==> config.mk <==
export PLATFORM = asap7
export DESIGN_NAME = ttl_out_sequencer
export DESIGN_NICKNAME = d
export VERILOG_FILES = /design/src/rtl/ttl_out_pkg.sv /design/src/rtl/ttl_out_channel.sv /design/src/rtl/ttl_out_sequencer.sv
export SDC_FILE = /design/constraint.sdc
export NUM_CORES = 1
export LEC_CHECK = 0
export BUFFER_PORTS_ARGS = -buffer_cell BUFx2_ASAP7_75t_R
export CAP_MARGIN = 20
export CORE_ASPECT_RATIO = 0.6
export CORE_UTILIZATION = 45
export CORNER = TC
export DETAILED_ROUTE_END_ITERATION = 10
export GPL_ROUTABILITY_DRIVEN = 0
export PLACE_DENSITY = 0.73
export SYNTH_ARGS = -nofsm -noshare
export SYNTH_HDL_FRONTEND = slang
export SYNTH_SLANG_ARGS = --single-unit
==> constraint.sdc <==
# times in ps, capacitances in fF
create_clock -name clk -period 844 [get_ports clk]
set_input_delay 168.8 -clock clk [delete_from_list [all_inputs] [get_ports clk]]
set_output_delay 168.8 -clock clk [all_outputs]
set_load 0.5 [all_outputs]
==> src/rtl/ttl_out_pkg.sv <==
// Shared field positions and channel state type for the TTL output sequencer.
// Latency: n/a (declarations only).
// Backpressure: n/a.
package ttl_out_pkg;

   // Bit positions of the fields in the 128-bit command word
   localparam int TS_HI    = 127;
   localparam int TS_LO    = 64;
   localparam int PLEN_HI  = 63;
   localparam int PLEN_LO  = 32;
   localparam int PEN_LO   = 16;
   localparam int WMASK_LO = 8;
   localparam int VAL_LO   = 0;

   // Per-channel state: steady level, or a timed pulse counting down
   typedef enum logic {
      CH_IDLE  = 1'b0,
      CH_PULSE = 1'b1
   } ch_state_t;

endpackage

==> src/rtl/ttl_out_channel.sv <==
// One TTL channel: level/pulse FSM, pulse-length down-counter and output flop.
// Latency: a write shows on ttl one cycle after it is presented; pulses revert after pulse_len cycles.
// Backpressure: none; every write is taken immediately and replaces any pulse in flight.
module ttl_out_channel
   import ttl_out_pkg::*;
#(
   parameter int   CNT_W    = 32,
   parameter logic INIT_BIT = 1'b0
) (
   input  logic             clk,
   input  logic             resetn,
   input  logic             flush,
   input  logic             wr,
   input  logic             value,
   input  logic             pulse_en,
   input  logic [CNT_W-1:0] pulse_len,
   output logic             ttl,
   output logic             busy,
   output logic             override
);

   ch_state_t        state_q, state_d;
   logic [CNT_W-1:0] rem_q, rem_d;
   logic             ttl_q, ttl_d;
   logic             val_lat_q, val_lat_d;
   logic             last_cycle;

   // rem==1 means the pulse ends on this edge; a write landing here is not an override
   assign last_cycle = (rem_q == CNT_W'(1));

   // Register the channel state, counter, latched pulse value and output level
   always_ff @(posedge clk or negedge resetn) begin
      if (!resetn) begin
         state_q   <= CH_IDLE;
         rem_q     <= '0;
         ttl_q     <= INIT_BIT;
         val_lat_q <= 1'b0;
      end else begin
         state_q   <= state_d;
         rem_q     <= rem_d;
         ttl_q     <= ttl_d;
         val_lat_q <= val_lat_d;
      end
   end

   // Next state: flush beats a write, a write beats the running pulse
   always_comb begin
      state_d   = state_q;
      rem_d     = rem_q;
      ttl_d     = ttl_q;
      val_lat_d = val_lat_q;
      override  = 1'b0;
      if (flush) begin
         state_d = CH_IDLE;
         rem_d   = '0;
         ttl_d   = INIT_BIT;
      end else if (wr) begin
         ttl_d    = value;
         override = (state_q == CH_PULSE) && !last_cycle;
         if (pulse_en && (pulse_len != '0)) begin
            state_d   = CH_PULSE;
            rem_d     = pulse_len;
            val_lat_d = value;
         end else begin
            state_d = CH_IDLE;
            rem_d   = '0;
         end
      end else if (state_q == CH_PULSE) begin
         if (last_cycle) begin
            state_d = CH_IDLE;
            rem_d   = '0;
            ttl_d   = ~val_lat_q;
         end else begin
            rem_d = rem_q - CNT_W'(1);
         end
      end
   end

   assign ttl  = ttl_q;
   assign busy = (state_q == CH_PULSE);

endmodule

==> src/rtl/ttl_out_sequencer.sv <==
// TTL output sequencer: decodes RTOB command words into per-channel level sets and timed pulses.
// Latency: one cycle from counter_matched to ttl_out; all outputs registered.
// Backpressure: none; every strobe outside flush/reset is executed and counted.
module ttl_out_sequencer
   import ttl_out_pkg::*;
#(
   parameter int         NUM_CH     = 8,
   parameter int         CNT_W      = 32,
   parameter logic [7:0] INIT_VALUE = 8'h00
) (
   input  logic              clk,
   input  logic              resetn,
   input  logic              flush,
   input  logic              counter_matched,
   input  logic [127:0]      rto_in,
   input  logic              err_clear,
   output logic [NUM_CH-1:0] ttl_out,
   output logic [NUM_CH-1:0] busy,
   output logic              override_err,
   output logic [NUM_CH-1:0] override_ch,
   output logic [CNT_W-1:0]  cmd_count
);

   logic              strobe_ok;
   logic [CNT_W-1:0]  plen;
   logic [NUM_CH-1:0] wmask;
   logic [NUM_CH-1:0] pen;
   logic [NUM_CH-1:0] val;
   logic [NUM_CH-1:0] ovr;
   logic              unused_bits;

   // Flush drops a coincident command, so it is neither executed nor counted
   assign strobe_ok = counter_matched && !flush;

   assign wmask = rto_in[WMASK_LO +: NUM_CH];
   assign pen   = rto_in[PEN_LO   +: NUM_CH];
   assign val   = rto_in[VAL_LO   +: NUM_CH];

   // Timestamp, reserved bits and channels beyond NUM_CH carry nothing for us
   assign unused_bits = ^{rto_in[TS_HI:TS_LO], rto_in};

   // Fit the 32-bit pulse length field to the counter width
   generate
      if (CNT_W <= 32) begin : g_plen_trunc
         assign plen = rto_in[PLEN_LO +: CNT_W];
      end else begin : g_plen_ext
         assign plen = {{(CNT_W-32){1'b0}}, rto_in[PLEN_HI:PLEN_LO]};
      end
   endgenerate

   // One independent channel per TTL line
   generate
      for (genvar i = 0; i < NUM_CH; i++) begin : g_ch
         ttl_out_channel #(
            .CNT_W    (CNT_W),
            .INIT_BIT (INIT_VALUE[i])
         ) u_ch (
            .clk       (clk),
            .resetn    (resetn),
            .flush     (flush),
            .wr        (strobe_ok && wmask[i]),
            .value     (val[i]),
            .pulse_en  (pen[i]),
            .pulse_len (plen),
            .ttl       (ttl_out[i]),
            .busy      (busy[i]),
            .override  (ovr[i])
         );
      end
   endgenerate

   // Count every accepted strobe, wrapping naturally at the counter width
   always_ff @(posedge clk or negedge resetn) begin
      if (!resetn) begin
         cmd_count <= '0;
      end else if (strobe_ok) begin
         cmd_count <= cmd_count + CNT_W'(1);
      end
   end

   // Sticky override flags; a fresh override in the clearing cycle survives the clear
   always_ff @(posedge clk or negedge resetn) begin
      if (!resetn) begin
         override_err <= 1'b0;
         override_ch  <= '0;
      end else if (err_clear) begin
         override_err <= |ovr;
         override_ch  <= ovr;
      end else begin
         override_err <= override_err || (|ovr);
         override_ch  <= override_ch | ovr;
      end
   end

endmodule

Yosys cells after proc, flatten, opt, wreduce, memory -nomap -nowiden --
Cells that the tools add are included.
Storage, ports and cells: register bits 321, input port bits 133, output and inout port bits 57, word-level logic and storage cells 261
Operators by class: add/subtract/negate cells 9, eq/ne operators 8, muxes and demuxes 130, bitwise gates (word level) 10, reductions and logical operators 69
Operators with widths (number):
- 32-bit 2-to-1 mux | 40
- 32-bit by 1-bit equality test with 1-bit output (second input constant) | 8
- 32-bit by 1-bit subtractor with 32-bit output (second input constant) | 8
- 1-bit 2-to-1 mux | 89
- 3-bit nonzero test | 16
- 32-bit by 1-bit adder with 32-bit output (second input constant) | 1
- 32-bit nonzero test | 1
- 1-bit logical AND | 25
- 3-bit AND reduction | 8
- 2-bit AND reduction | 8
- 1-bit zero test | 9
- 1-bit inverter | 9
- 8-bit 2-to-1 mux | 1
- 8-bit OR | 1
- 8-bit OR reduction | 1
- 1-bit logical OR | 1

Logic depth before layout (Yosys ltp) --
Gate-level depths: netlist of the first run.
word-level depth 8, mapped depth 9

Modules after synthesis --
From an unflattened synthesis of the first run, not the netlist that was laid out.
Unflattened totals: cells, all modules 2120, area total of the unflattened synthesis 310.700 um^2
Modules (own cells, without submodules):
- ttl_out_channel | instances 8, cells an instance 241, area each 35.123 um^2
- ttl_out_sequencer | instances 1, cells an instance 192, area each 29.714 um^2

Worst setup path before layout of the first run --
No wires, ideal clock.
path kind in2reg, start point in rto_in[53], end point reg g_ch[6].u_ch.rem_q[23], library setup time 8.8 ps, arrival 455.2 ps, required time 835.2 ps, path slack 380.0 ps, stages on the path 9, cells stage by stage BUFx3 -> OR4x1 -> OR5x1 -> OR4x1 -> BUFx3 -> AND2x4 -> BUFx3 -> AO32x1 -> AO22x1
On the way: longest elaborated chain between the ends 5
Ends and longest elaborated chain:
- start: declaration | line ttl_out_sequencer.sv:15 | input logic [127:0] rto_in,
- 32-bit nonzero test | line ttl_out_channel.sv:60 | if (pulse_en && (pulse_len != '0)) begin
- 1-bit logical AND | line ttl_out_channel.sv:60
- 32-bit 2-to-1 mux | line ttl_out_channel.sv:60
- 32-bit 2-to-1 mux | line ttl_out_channel.sv:57 | end else if (wr) begin
- 32-bit 2-to-1 mux | line ttl_out_channel.sv:53 | if (flush) begin
- end signal: assignment | line ttl_out_channel.sv:40 | rem_q <= rem_d;
- end: declaration | line ttl_out_channel.sv:23 | logic [CNT_W-1:0] rem_q, rem_d;
No other way between the ends. A chain may end at the register's enable or synchronous reset.

Worst setup path after layout of the first run --
start point in flush, end point reg g_ch[5].u_ch.rem_q[17]
On the way: longest elaborated chain between the ends 5, elaborated cells between the ends (all ways) 6
Ends and longest elaborated chain:
- start: declaration | line ttl_out_sequencer.sv:13 | input logic flush,
- 1-bit zero test | line ttl_out_sequencer.sv:33 | assign strobe_ok = counter_matched && !flush;
- 1-bit logical AND | line ttl_out_sequencer.sv:33
- 1-bit logical AND | line ttl_out_sequencer.sv:61 | .wr (strobe_ok && wmask[i]),
- 32-bit 2-to-1 mux | line ttl_out_channel.sv:57
- 32-bit 2-to-1 mux | line ttl_out_channel.sv:53
- end signal: assignment | line ttl_out_channel.sv:40
- end: declaration | line ttl_out_channel.sv:23
Several ways; a longest one is shown, not always the timed one.

==> results.md, run 1 <==
- WL/cell: 3.16 um
- Synthesis Warnings: 1
- CP Launch Point: flush
- N_diodes: 0
- Clk sink count: between 300 and 400
- Syn avg cell area: ~0.14 um^2
- Root Driver: BUFx8
- Yosys top cell by area: DFFASRHQNx1
- Layout net count: between 2k and 3k
- First-pass GRT wire length: approximately 12 mm
- Highest metal used: M6
- LEAKAGE: approximately 220 nW
- Synth cell count leaders: DFFASRHQNx1 (321), INVx1 (256), AO21x1 (159), AO32x1 (159), AND3x1 (144)
- DR WL M4: between 1.5 and 2 mm
- Post-synthesis cell type count: 36
- Share of the synthesized area in the top cell type: 40.9%
- Via count: between 20k and 30k
- Num CTS Buffers: 18
- Worst vdd ir: ~1.6 mV
- Die area: between 700 and 800 um^2
- End of the critical path: g_ch[5].u_ch.rem_q[17]
- Setup WS post-layout: 297 ps
- FP Rows: 73
- CTS max path bufs: 3
- M3 routed WL: between 3 and 4 mm
- Top-count cell post-synth: DFFASRHQNx1
- Mapped Cells: about 2.1k
- Clock Latency Late Sink: between 90 and 100 ps
- GRT Util Overall: between 10% and 20%
- Cell Area, Synth: just under 300 um^2
- R2r endpoint: g_ch[6].u_ch.rem_q[3]
- Synth top area cells: DFFASRHQNx1 (41%), AO32x1 (6.2%), XNOR2x2 (5.3%)
- RSZ-0062 raised after global routing: no
- Largest family of logic cells by synthesized area: compound AO/OA/AOI/OAI gates
- Top Ports: 190
- CTS tree: done
- Fill count: 3160
- Min cycle time layout: around 550 ps
- Post-CTS Resized: 0
- Max-cap violations: 0
- # DRC: 0
- Post-Route Utilization: approximately half
- XOR/XNOR share of the synthesized area: 5.40%
- Initial DRT Pass Iterations: 5
- Status: complete, no violations
- Die Ht: 21.9 um
- Share of cells above drive strength 1: between 20% and 30%
- Clk slew on worst S/H paths: around 17 ps
- Place WS: 220 ps
- CTS Hold Bufs: 0
- Synthesized flop and latch total: between 300 and 400
- Period utilisation layout: 64.8%
- Design Area, Final: approximately 320 um^2
- Tightest Pin Transition: roughly 250 ps
- TNS Setup: 0 ps
- F_max: 1830 MHz
- Wire length on M2: about 2.6 mm
- Pins Over Slew Limit: 0
- Critical R2R Launch: g_ch[6].u_ch.rem_q[23]
- Die width: around 35 um
- WP data required: ~910 ps
- Grt total ovfl: 0
- Simple-Gate Fraction of Synth Area: between 10% and 20%
- Synthesis-to-finish area growth: 9.16%
- Antenna viol nets, final: 0
- Via density: ~9.5
- Arr. time, crit path: 617 ps
- IO buf count: 117
- DP Area: about 320 um^2
- Adder-cell share of the synthesized area: 0%
- Deepest level of the CTS H-tree: 1
- Tightest Hold Check Type: reg2reg
- WS Path Type: in2reg
- Routed WL: about 8.4 mm
- DRT iter0 DRCs: 1095
- Sequential share of the synthesized area: 40.9%
- Initial core utilization: between 40% and 50%
- Post-CTS setup buffers: 0
- Most used DFF post-synth: DFFASRHQNx1
- Worst relative slew slack: roughly 23%
- Core Footprint: around 650 um^2
- Post-DP HPWL: approximately 5.6 mm
- Ys async rst share: 100%
- Final Hold Viols: 0
- Critical Path End Type: flop
- Power Density: 4220 nW/um^2
- Vias in the first global route: between 20k and 25k
- Worst reg2reg setup slack: about 420 ps
- Cell depth of the worst flop-to-flop path: 6
- CP max FO: 29
- Total power: 1.37 mW
- Clk_skew: 11.5 ps
- Kind of start point of the critical path: primary input
- Largest net degree at the start of global routing: approximately 150
- Endpoints failing setup: 0
- Compound-Gate Fraction of Synth Area: 26.8%
[metrics by stage]
| stage | hold slack, ps | std cells |
|---|---|---|
| after floorplan | 54.2 | 2437 |
| after global placement | 56.5 | 2607 |
| after detailed placement | 56.9 | 2607 |
| after CTS | 57.7 | 2639 |
| after global routing | 59.2 | 2642 |
| final | 57.0 | 2642 |
[worst max-delay path: stages]
cell and delay (ps):
BUFx2 67, INVx1 45, BUFx3 53, OA21x2 42, NAND2x1 103, AND5x1 72
AO32x1 28, AO21x1 18
[sequential cells by signal, summed over array words and instances, names as in the netlist]
register / cells
override_err: 1
override_ch: 8
g_ch.u_ch.val_lat_q: 8
g_ch.u_ch.ttl: 8
g_ch.u_ch.rem_q: 256
cmd_count: 32
g_ch.u_ch.busy: 8
[cells in the final DEF, fill, tap and decap left out, types with 50 or more instances in the layout]
cell type,count
AO32x1,159
NAND2x1,56
TIEHIx1,321
AND2x2,101
AOI21x1,50
XNOR2x2,98
AO221x1,69
NOR2x1,52
INVx1,256
AND4x1,126
AO21x1,159
AND3x1,144
DFFASRHQNx1,321
AND5x1,50
BUFx2,120
OA21x2,66
[per-layer routing]
layer | global-route usage [%] | vias up
M7 | 0 | -
M3 | 23.0 | 2832
M2 | 30.5 | 13600
M1 | - | 8272
M5 | 2.01 | 10
M6 | 0 | 0
M4 | 6.29 | 290
[power by group]
| part | internal, mW | leakage, nW | total, mW | switching [mW] |
|---|---|---|---|---|
| registers | 0.402 | 49.2 | 0.489 | 0.0865 |
| clock network | 0.167 | 10.8 | 0.332 | 0.164 |
| logic | 0.270 | 162 | 0.549 | 0.279 |
| total | 0.840 | 222 | 1.37 | 0.530 |
[worst min path at each step]
stage                           startpoint  slack, ps                     end  depth (start not counted)
finish                      override_ch[1]         57          override_ch[1]                          1
global route        g_ch[6].u_ch.rem_q[21]         59  g_ch[6].u_ch.rem_q[21]                          1
CTS                 g_ch[6].u_ch.rem_q[21]         58  g_ch[6].u_ch.rem_q[21]                          1
detailed placement  g_ch[6].u_ch.rem_q[21]         57  g_ch[6].u_ch.rem_q[21]                          1
global placement            override_ch[5]         56          override_ch[5]                          1
floorplan           g_ch[6].u_ch.rem_q[21]         54  g_ch[6].u_ch.rem_q[21]                          1
[cell families after synthesis]
logic type	count (synthesis)
flip-flops	321
XOR/XNOR	100
AO/OA/AOI/OAI	683
buffers and inverters	394
AND/OR/NAND/NOR	618
other	1
[cell type report]
class | count | area, um^2 | area share (%)
timing repair buffer | 128 | 10.8 | 3.33
clock buffer | 27 | 6.71 | 2.06
sequential | 321 | 122 | 37.4
multi-input combinational | 1401 | 155 | 47.6
inverter | 256 | 11.2 | 3.45
clock inverter | 5 | 0.642 | 0.197
tap | 183 | 5.34 | 1.64
tie | 321 | 14.0 | 4.32
(Power assumes the default switching activity.)
==> run 2, diff against run 1 <==
==> constraint.sdc (replaced) <==
# times in ps, capacitances in fF
create_clock -name clk -period 545 [get_ports clk]
set_input_delay 109 -clock clk [delete_from_list [all_inputs] [get_ports clk]]
set_output_delay 109 -clock clk [all_outputs]
set_load 0.5 [all_outputs]
==> run 2 against run 1 <==
Against the previous run: clock skew decreased by 1.1 ps; first-iteration DRC count down 0.91%; register-to-register slack lost 310 ps; critical endpoint is now g_ch[7].u_ch.rem_q[21]; combinational power grew 57%; final cell count increased by 1.7%; flip-flop and latch count unchanged; non-clock buffer count is 44 higher; sequential share of layout area shrank 0.34 points; design area is 0.93% higher; sequential power grew 55%; global-route usage increased by 0.59 points.
==> results.md, run 2 (same netlist as run 1, synthesis figures left out) <==
- Setup WS post-layout: 93.2 ps (-204 ps)
- Share of cells above drive strength 1: 21.5% (+1.4 points)
- Min cycle time layout: 452 ps
- GRT Util Overall: 13.1% (+0.59 points)
- Int Pwr: 1.29 mW (+54%)
- WP data required: 626 ps (-288 ps)
- # DRC: 0 (unchanged)
- First-pass GRT wire length: 12.6 mm (+3.2%)
- WL/cell: 3.26 um (+3.1%)
- Tightest Pin Transition: 231 ps (-15.1 ps)
- Clk_skew: 10.5 ps (-1.06 ps)
- Top Ports: 190 (unchanged)
- CP max FO: 23 (-21%)
- Top reg by flops: g_ch.u_ch.rem_q
- Num CTS Buffers: 18 (unchanged)
- Flip-flop count of the largest register after layout: 256 (unchanged)
- Largest net degree at the start of global routing: 92 (-38%)
- Endpoints failing setup: 0 (unchanged)
- Switch Pwr: 0.837 mW (+58%)
- Clock share of power: 24.1% (about the same)
- LEAKAGE: 226 nW (+1.7%)
- CTS Hold Bufs: 0 (unchanged)
- Final Hold Viols: 0 (unchanged)
- Most frequent cells in the layout: DFFASRHQNx1 (321), TIEHIx1 (321), INVx1 (256), AO21x1 (159), AO32x1 (159)
- Initial core utilization: 45.6% (unchanged)
- Post-CTS setup buffers: 0 (unchanged)
- Initial DRT Pass Iterations: 6 (+1)
- Status: complete, no violations
- Logic pwr share: 40.4% (+0.3 points)
- Clk slew on worst S/H paths: 16 ps (about the same)
- TNS Setup: 0 ps (unchanged)
- Die width: 35.2 um (unchanged)
- CTS max path bufs: 3 (unchanged)
- Post-CTS Resized: 0 (unchanged)
- Place WS: 13.2 ps (-206 ps)
- F_max: roughly 2200 MHz
- Design Area, Final: 328 um^2 (+0.93%)
- CP Cell Sequence: BUFx2 -> OR4x1 -> OR5x1 -> OR4x1 -> BUFx6f -> AND2x2 -> AO222x2 -> AO21x1
- RSZ-0062 raised after global routing: no
- Grt total ovfl: 0 (unchanged)
- Power Density: 6490 nW/um^2 (+54%)
- Slowest CP cell: OR4x1
- Arr. time, crit path: 533 ps (-84 ps)
- FP Rows: 73 (unchanged)
- DRT iter0 DRCs: 1085 (-0.91%)
- Clock Latency Late Sink: 93 ps (-2 ps)
- Total power: 2.13 mW (+55%)
- Sw Share: 39.3% (+0.64 points)
- Core Footprint: 654 um^2 (unchanged)
- Worst stage delay on the critical path: 82 ps (-21 ps)
- Clk sink count: 321 (unchanged)
- Critical Path End Type: flop
- Sequential power share: 35.6% (about the same)
- Pins Over Slew Limit: 0 (unchanged)
- Die area: 772 um^2 (unchanged)
- Tightest Hold Check Type: in2async
- Largest registers: g_ch.u_ch.rem_q (256), cmd_count (32)
- CP most frequent cell: OR4x1
- Antenna viol nets, final: 0 (unchanged)
- Via density: 9.43 (-0.33%)
- Root Driver: BUFx8
- Period utilisation layout: 82.9%
- Max-cap violations: 0 (unchanged)
- Via count: 25.3k (+1.3%)
- Worst relative slew slack: 27.9% (+4.7 points)
- Layout net count: 2624 (+1.7%)
- Synthesis-to-finish area growth: 10.2%
- Vias in the first global route: 20.9k (-0.31%)
- CTS tree: done
- Deepest level of the CTS H-tree: 1 (unchanged)
- Post-DP HPWL: 6.03 mm (+8.3%)
- DP Area: 321 um^2 (+1.4%)
- Worst vdd ir: 2.66 mV (+67%)
- N_diodes: 0 (unchanged)
- Die Ht: 21.9 um (unchanged)
- WS Path Type: in2reg
- Routed WL: 8.75 mm (+4.8%)
- Kind of start point of the critical path: primary input
- IO buf count: 117 (unchanged)
-- run 2: power by group through the flow --
| stage | sequential [mW] | clock [mW] | combinational (mW) |
|---|---|---|---|
| after floorplan | 0.741 | 0 | 0.725 |
| after global placement | 0.762 | 0 | 0.828 |
| after detailed placement | 0.765 | 0 | 0.842 |
| after CTS | 0.754 | 0.511 | 0.845 |
| after global routing | 0.764 | 0.531 | 0.889 |
| final | 0.757 | 0.512 | 0.860 |
-- run 2: final cells by class --
type | instances | area [um^2]
timing repair buffer | 172 | 14.0
clock buffer | 22 | 6.14
fill | 3223 | 325
sequential | 321 | 122
tie | 321 | 14.0
clock inverter | 10 | 1.08
multi-input combinational | 1401 | 155
inverter | 256 | 11.2
tap | 183 | 5.34
-- run 2: path summary, 6_finish.rpt --
check / start / endpoint / slack (ps) / cells after the start
max: rto_in[36] / g_ch[7].u_ch.rem_q[21] / 93 / 8
max in group asynchronous: resetn / g_ch[3].u_ch.rem_q[9] / 329 / 2
max reg2reg: g_ch[6].u_ch.rem_q[23] / g_ch[6].u_ch.rem_q[3] / 117 / 6
min in group clk: rto_in[2] / g_ch[2].u_ch.val_lat_q / 37 / 2
min: resetn / cmd_count[23] / 25 / 1
min reg2reg: override_ch[4] / override_ch[4] / 57 / 1
-- run 2: stage by stage --
stage	cells	hold WS [ps]	utilization [%]
floorplan	2437	54.2	-
global placement	2654	56.9	49.1
detailed placement	2654	56.6	49.1
CTS	2686	28.0	50.2
global route	2686	23.3	50.2
finish	2686	24.6	50.2
-- run 2: layer usage --
metal	wire length, um	track usage (%)	vias to the layer above
M6	13	0	2
M5	260	2.23	14
M1	-	-	8361
M2	2730	32.1	13700
M4	1950	7.60	300
M7	3	0	-
M3	3790	23.1	3006
-- run 2: worst max-delay path: cells and delay by family --
kind	cells	cell delay [ps]
buf+inv	2	64
compound gates	2	78
simple gates	4	270
==> run 3, diff against run 2 <==
==> constraint.sdc (replaced) <==
# times in ps, capacitances in fF
create_clock -name clk -period 450 [get_ports clk]
set_input_delay 90 -clock clk [delete_from_list [all_inputs] [get_ports clk]]
set_output_delay 90 -clock clk [all_outputs]
set_load 0.5 [all_outputs]
==> run 3 against run 2 <==
Against the previous run: critical path depth shrank 2; global-route usage rose by 0.17 points; sequential power up 21%; clock skew fell by 1.3 ps; count of clock-buffer cells in the layout rose by 3; largest power group unchanged; die area unchanged; flip-flop and latch count did not move; register-to-register slack worse by 82 ps; core utilization rose by 0.67 points; power up 22%; sequential share of layout area fell by 0.49 points; combinational power increased by 23%.
==> results.md, run 3 (same netlist as run 1, synthesis figures left out) <==
- Clk sink count: 321 (unchanged)
- Logic pwr share: 40.6% (+0.2 points)
- M3 GRT Util: 23.4% (+0.32 points)
- Largest net degree at the start of global routing: 90 (-2.2%)
- Int Pwr: 1.60 mW (+24%)
- Routed WL: 8.84 mm (+1.1%)
- Vias in the first global route: 21.2k (+1.4%)
- Pins Over Slew Limit: 0 (unchanged)
- WL/cell: 3.24 um (-0.54%)
- Post-CTS Resized: 0 (unchanged)
- First-pass GRT wire length: 12.7 mm (+0.94%)
- F_max: between 2000 and 2500 MHz
- Deepest level of the CTS H-tree: 1 (unchanged)
- Endpoints failing setup: 0 (unchanged)
- Clock share of power: 24.3% (+0.2 points)
- Design Area, Final: 332 um^2 (+1.3%)
- Period utilisation layout: 92.3%
- Initial DRT Pass Iterations: 4 (-2)
- Core Footprint: 654 um^2 (unchanged)
- Via density: 9.37 (-0.63%)
- TNS Setup: 0 ps (unchanged)
- CTS Hold Bufs: 0 (unchanged)
- Final Hold Viols: 0 (unchanged)
- Global route hottest layer: M2
- Power Density: 7850 nW/um^2 (+21%)
- WS Path Type: reg2reg
- GR Util M2: 32.8% (+0.72 points)
- Synthesis-to-finish area growth: 11.6%
- Die width: 35.2 um (unchanged)
- Grt total ovfl: 0 (unchanged)
- GRT Util Overall: 13.3% (+0.17 points)
- Wire length on M2: 2.77 mm (+1.3%)
- GR Util M4: 7.07% (-0.54 points)
- Worst relative slew slack: 34.4% (+6.5 points)
- Total power: 2.61 mW (+22%)
- DP Area: 325 um^2 (+1.3%)
- CTS tree: done
- Status: complete, no violations
- Top reg by flops: g_ch.u_ch.rem_q
- Sw Share: 38.6% (-0.72 points)
- Clk slew on worst S/H paths: 19 ps (+2 ps)
- DR WL M4: 1.96 mm (+0.72%)
- Post-CTS setup buffers: 0 (unchanged)
- LEAKAGE: 233 nW (+3.4%)
- # DRC: 0 (unchanged)
- IO buf count: 117 (unchanged)
- Max-cap violations: 0 (unchanged)
- Post-Route Utilization: 50.9% (+0.67 points)
- Post-DP HPWL: 6.21 mm (+2.9%)
- CP max FO: 10 (-57%)
- CTS max path bufs: 3 (unchanged)
- Critical Path End Type: flop
- Sequential power share: 35.1% (-0.5 points)
- Initial core utilization: 45.6% (unchanged)
- Clk_skew: 9.20 ps (-1.28 ps)
- M3 routed WL: 3.80 mm (+0.13%)
- Antenna viol nets, final: 0 (unchanged)
- Worst vdd ir: 3.37 mV (+26%)
- Largest registers: g_ch.u_ch.rem_q (256), cmd_count (32)
- Layout net count: 2668 (+1.7%)
- Top Ports: 190 (unchanged)
- Die area: 772 um^2 (unchanged)
- Tightest Hold Check Type: in2async
- FP Rows: 73 (unchanged)
- DRT iter0 DRCs: 1034 (-4.7%)
- Die Ht: 21.9 um (unchanged)
- RSZ-0062 raised after global routing: no
- Most frequent cells in the layout: DFFASRHQNx1 (321), TIEHIx1 (321), INVx1 (256), AO21x1 (159), AO32x1 (159)
- Min Hold Slack: 7.64 ps (-17.0 ps)
- Root Driver: BUFx8
- Num CTS Buffers: 18 (unchanged)
- Via count: 25.6k (+0.96%)
- Share of cells above drive strength 1: 22.8% (+1.3 points)
- Flip-flop count of the largest register after layout: 256 (unchanged)
- Arr. time, crit path: 487 ps (-46 ps)
- Min cycle time layout: 415 ps
- Clock Latency Late Sink: 92 ps (about the same)
- Switch Pwr: 1.01 mW (+20%)
- WP data required: 521 ps (-105 ps)
- Kind of start point of the critical path: flop
- Tightest Pin Transition: 210 ps (-20.7 ps)
- N_diodes: 0 (unchanged)
## run 3: area by class of cell
| cell class | instances | area [um^2] |
|---|---|---|
| Inverter | 256 | 11.2 |
| Sequential cell | 321 | 122 |
| Tie cell | 321 | 14.0 |
| Clock inverter | 6 | 0.700 |
| Tap cell | 183 | 5.34 |
| Multi-Input combinational cell | 1401 | 155 |
| Clock buffer | 25 | 6.79 |
| Timing Repair Buffer | 216 | 18.1 |
| Fill cell | 3202 | 321 |
## run 3: worst max-delay path, stage by stage, from the launching register on
cell	delay [ps]
DFFASRHQNx1	73
OR3x1	35
OR4x1	52
OR5x1	64
OR5x1	85
OR4x1	50
XNOR2x2	30
## run 3: final timing paths
check / start / endpoint / cells past startpoint / slack [ps]
max in group asynchronous: resetn / g_ch[4].u_ch.rem_q[20] / 2 / 278
worst min-delay path: resetn / g_ch[6].u_ch.rem_q[10] / 1 / 8
worst max-delay path: cmd_count[3] / cmd_count[25] / 6 / 35
worst max register to register: cmd_count[3] / cmd_count[25] / 6 / 35
worst min register to register: g_ch[6].u_ch.rem_q[21] / g_ch[6].u_ch.rem_q[21] / 1 / 56
min in group clk: rto_in[2] / g_ch[2].u_ch.val_lat_q / 2 / 18
## run 3: per-layer routing
layer	share of wire (%)	up-vias
M1	-	8447
M4	22	346
M7	0.090	-
M3	43	2916
M5	3.3	18
M6	0.17	4
M2	31	13900
## run 3: power groups by stage
stage / logic (mW) / registers (mW) / clock network (mW)
floorplan: 0.877 / 0.898 / 0
global placement: 1.02 / 0.922 / 0
detailed placement: 1.04 / 0.925 / 0
CTS: 1.04 / 0.912 / 0.632
global route: 1.09 / 0.924 / 0.657
finish: 1.06 / 0.916 / 0.633
## run 3: per-stage QoR
stage	setup slack (ps)	instances
CTS	41.5	2729
global route	30.8	2729
detailed placement	-4.74	2698
global placement	-0.0182	2698
floorplan	64.8	2437
finish	34.8	2729
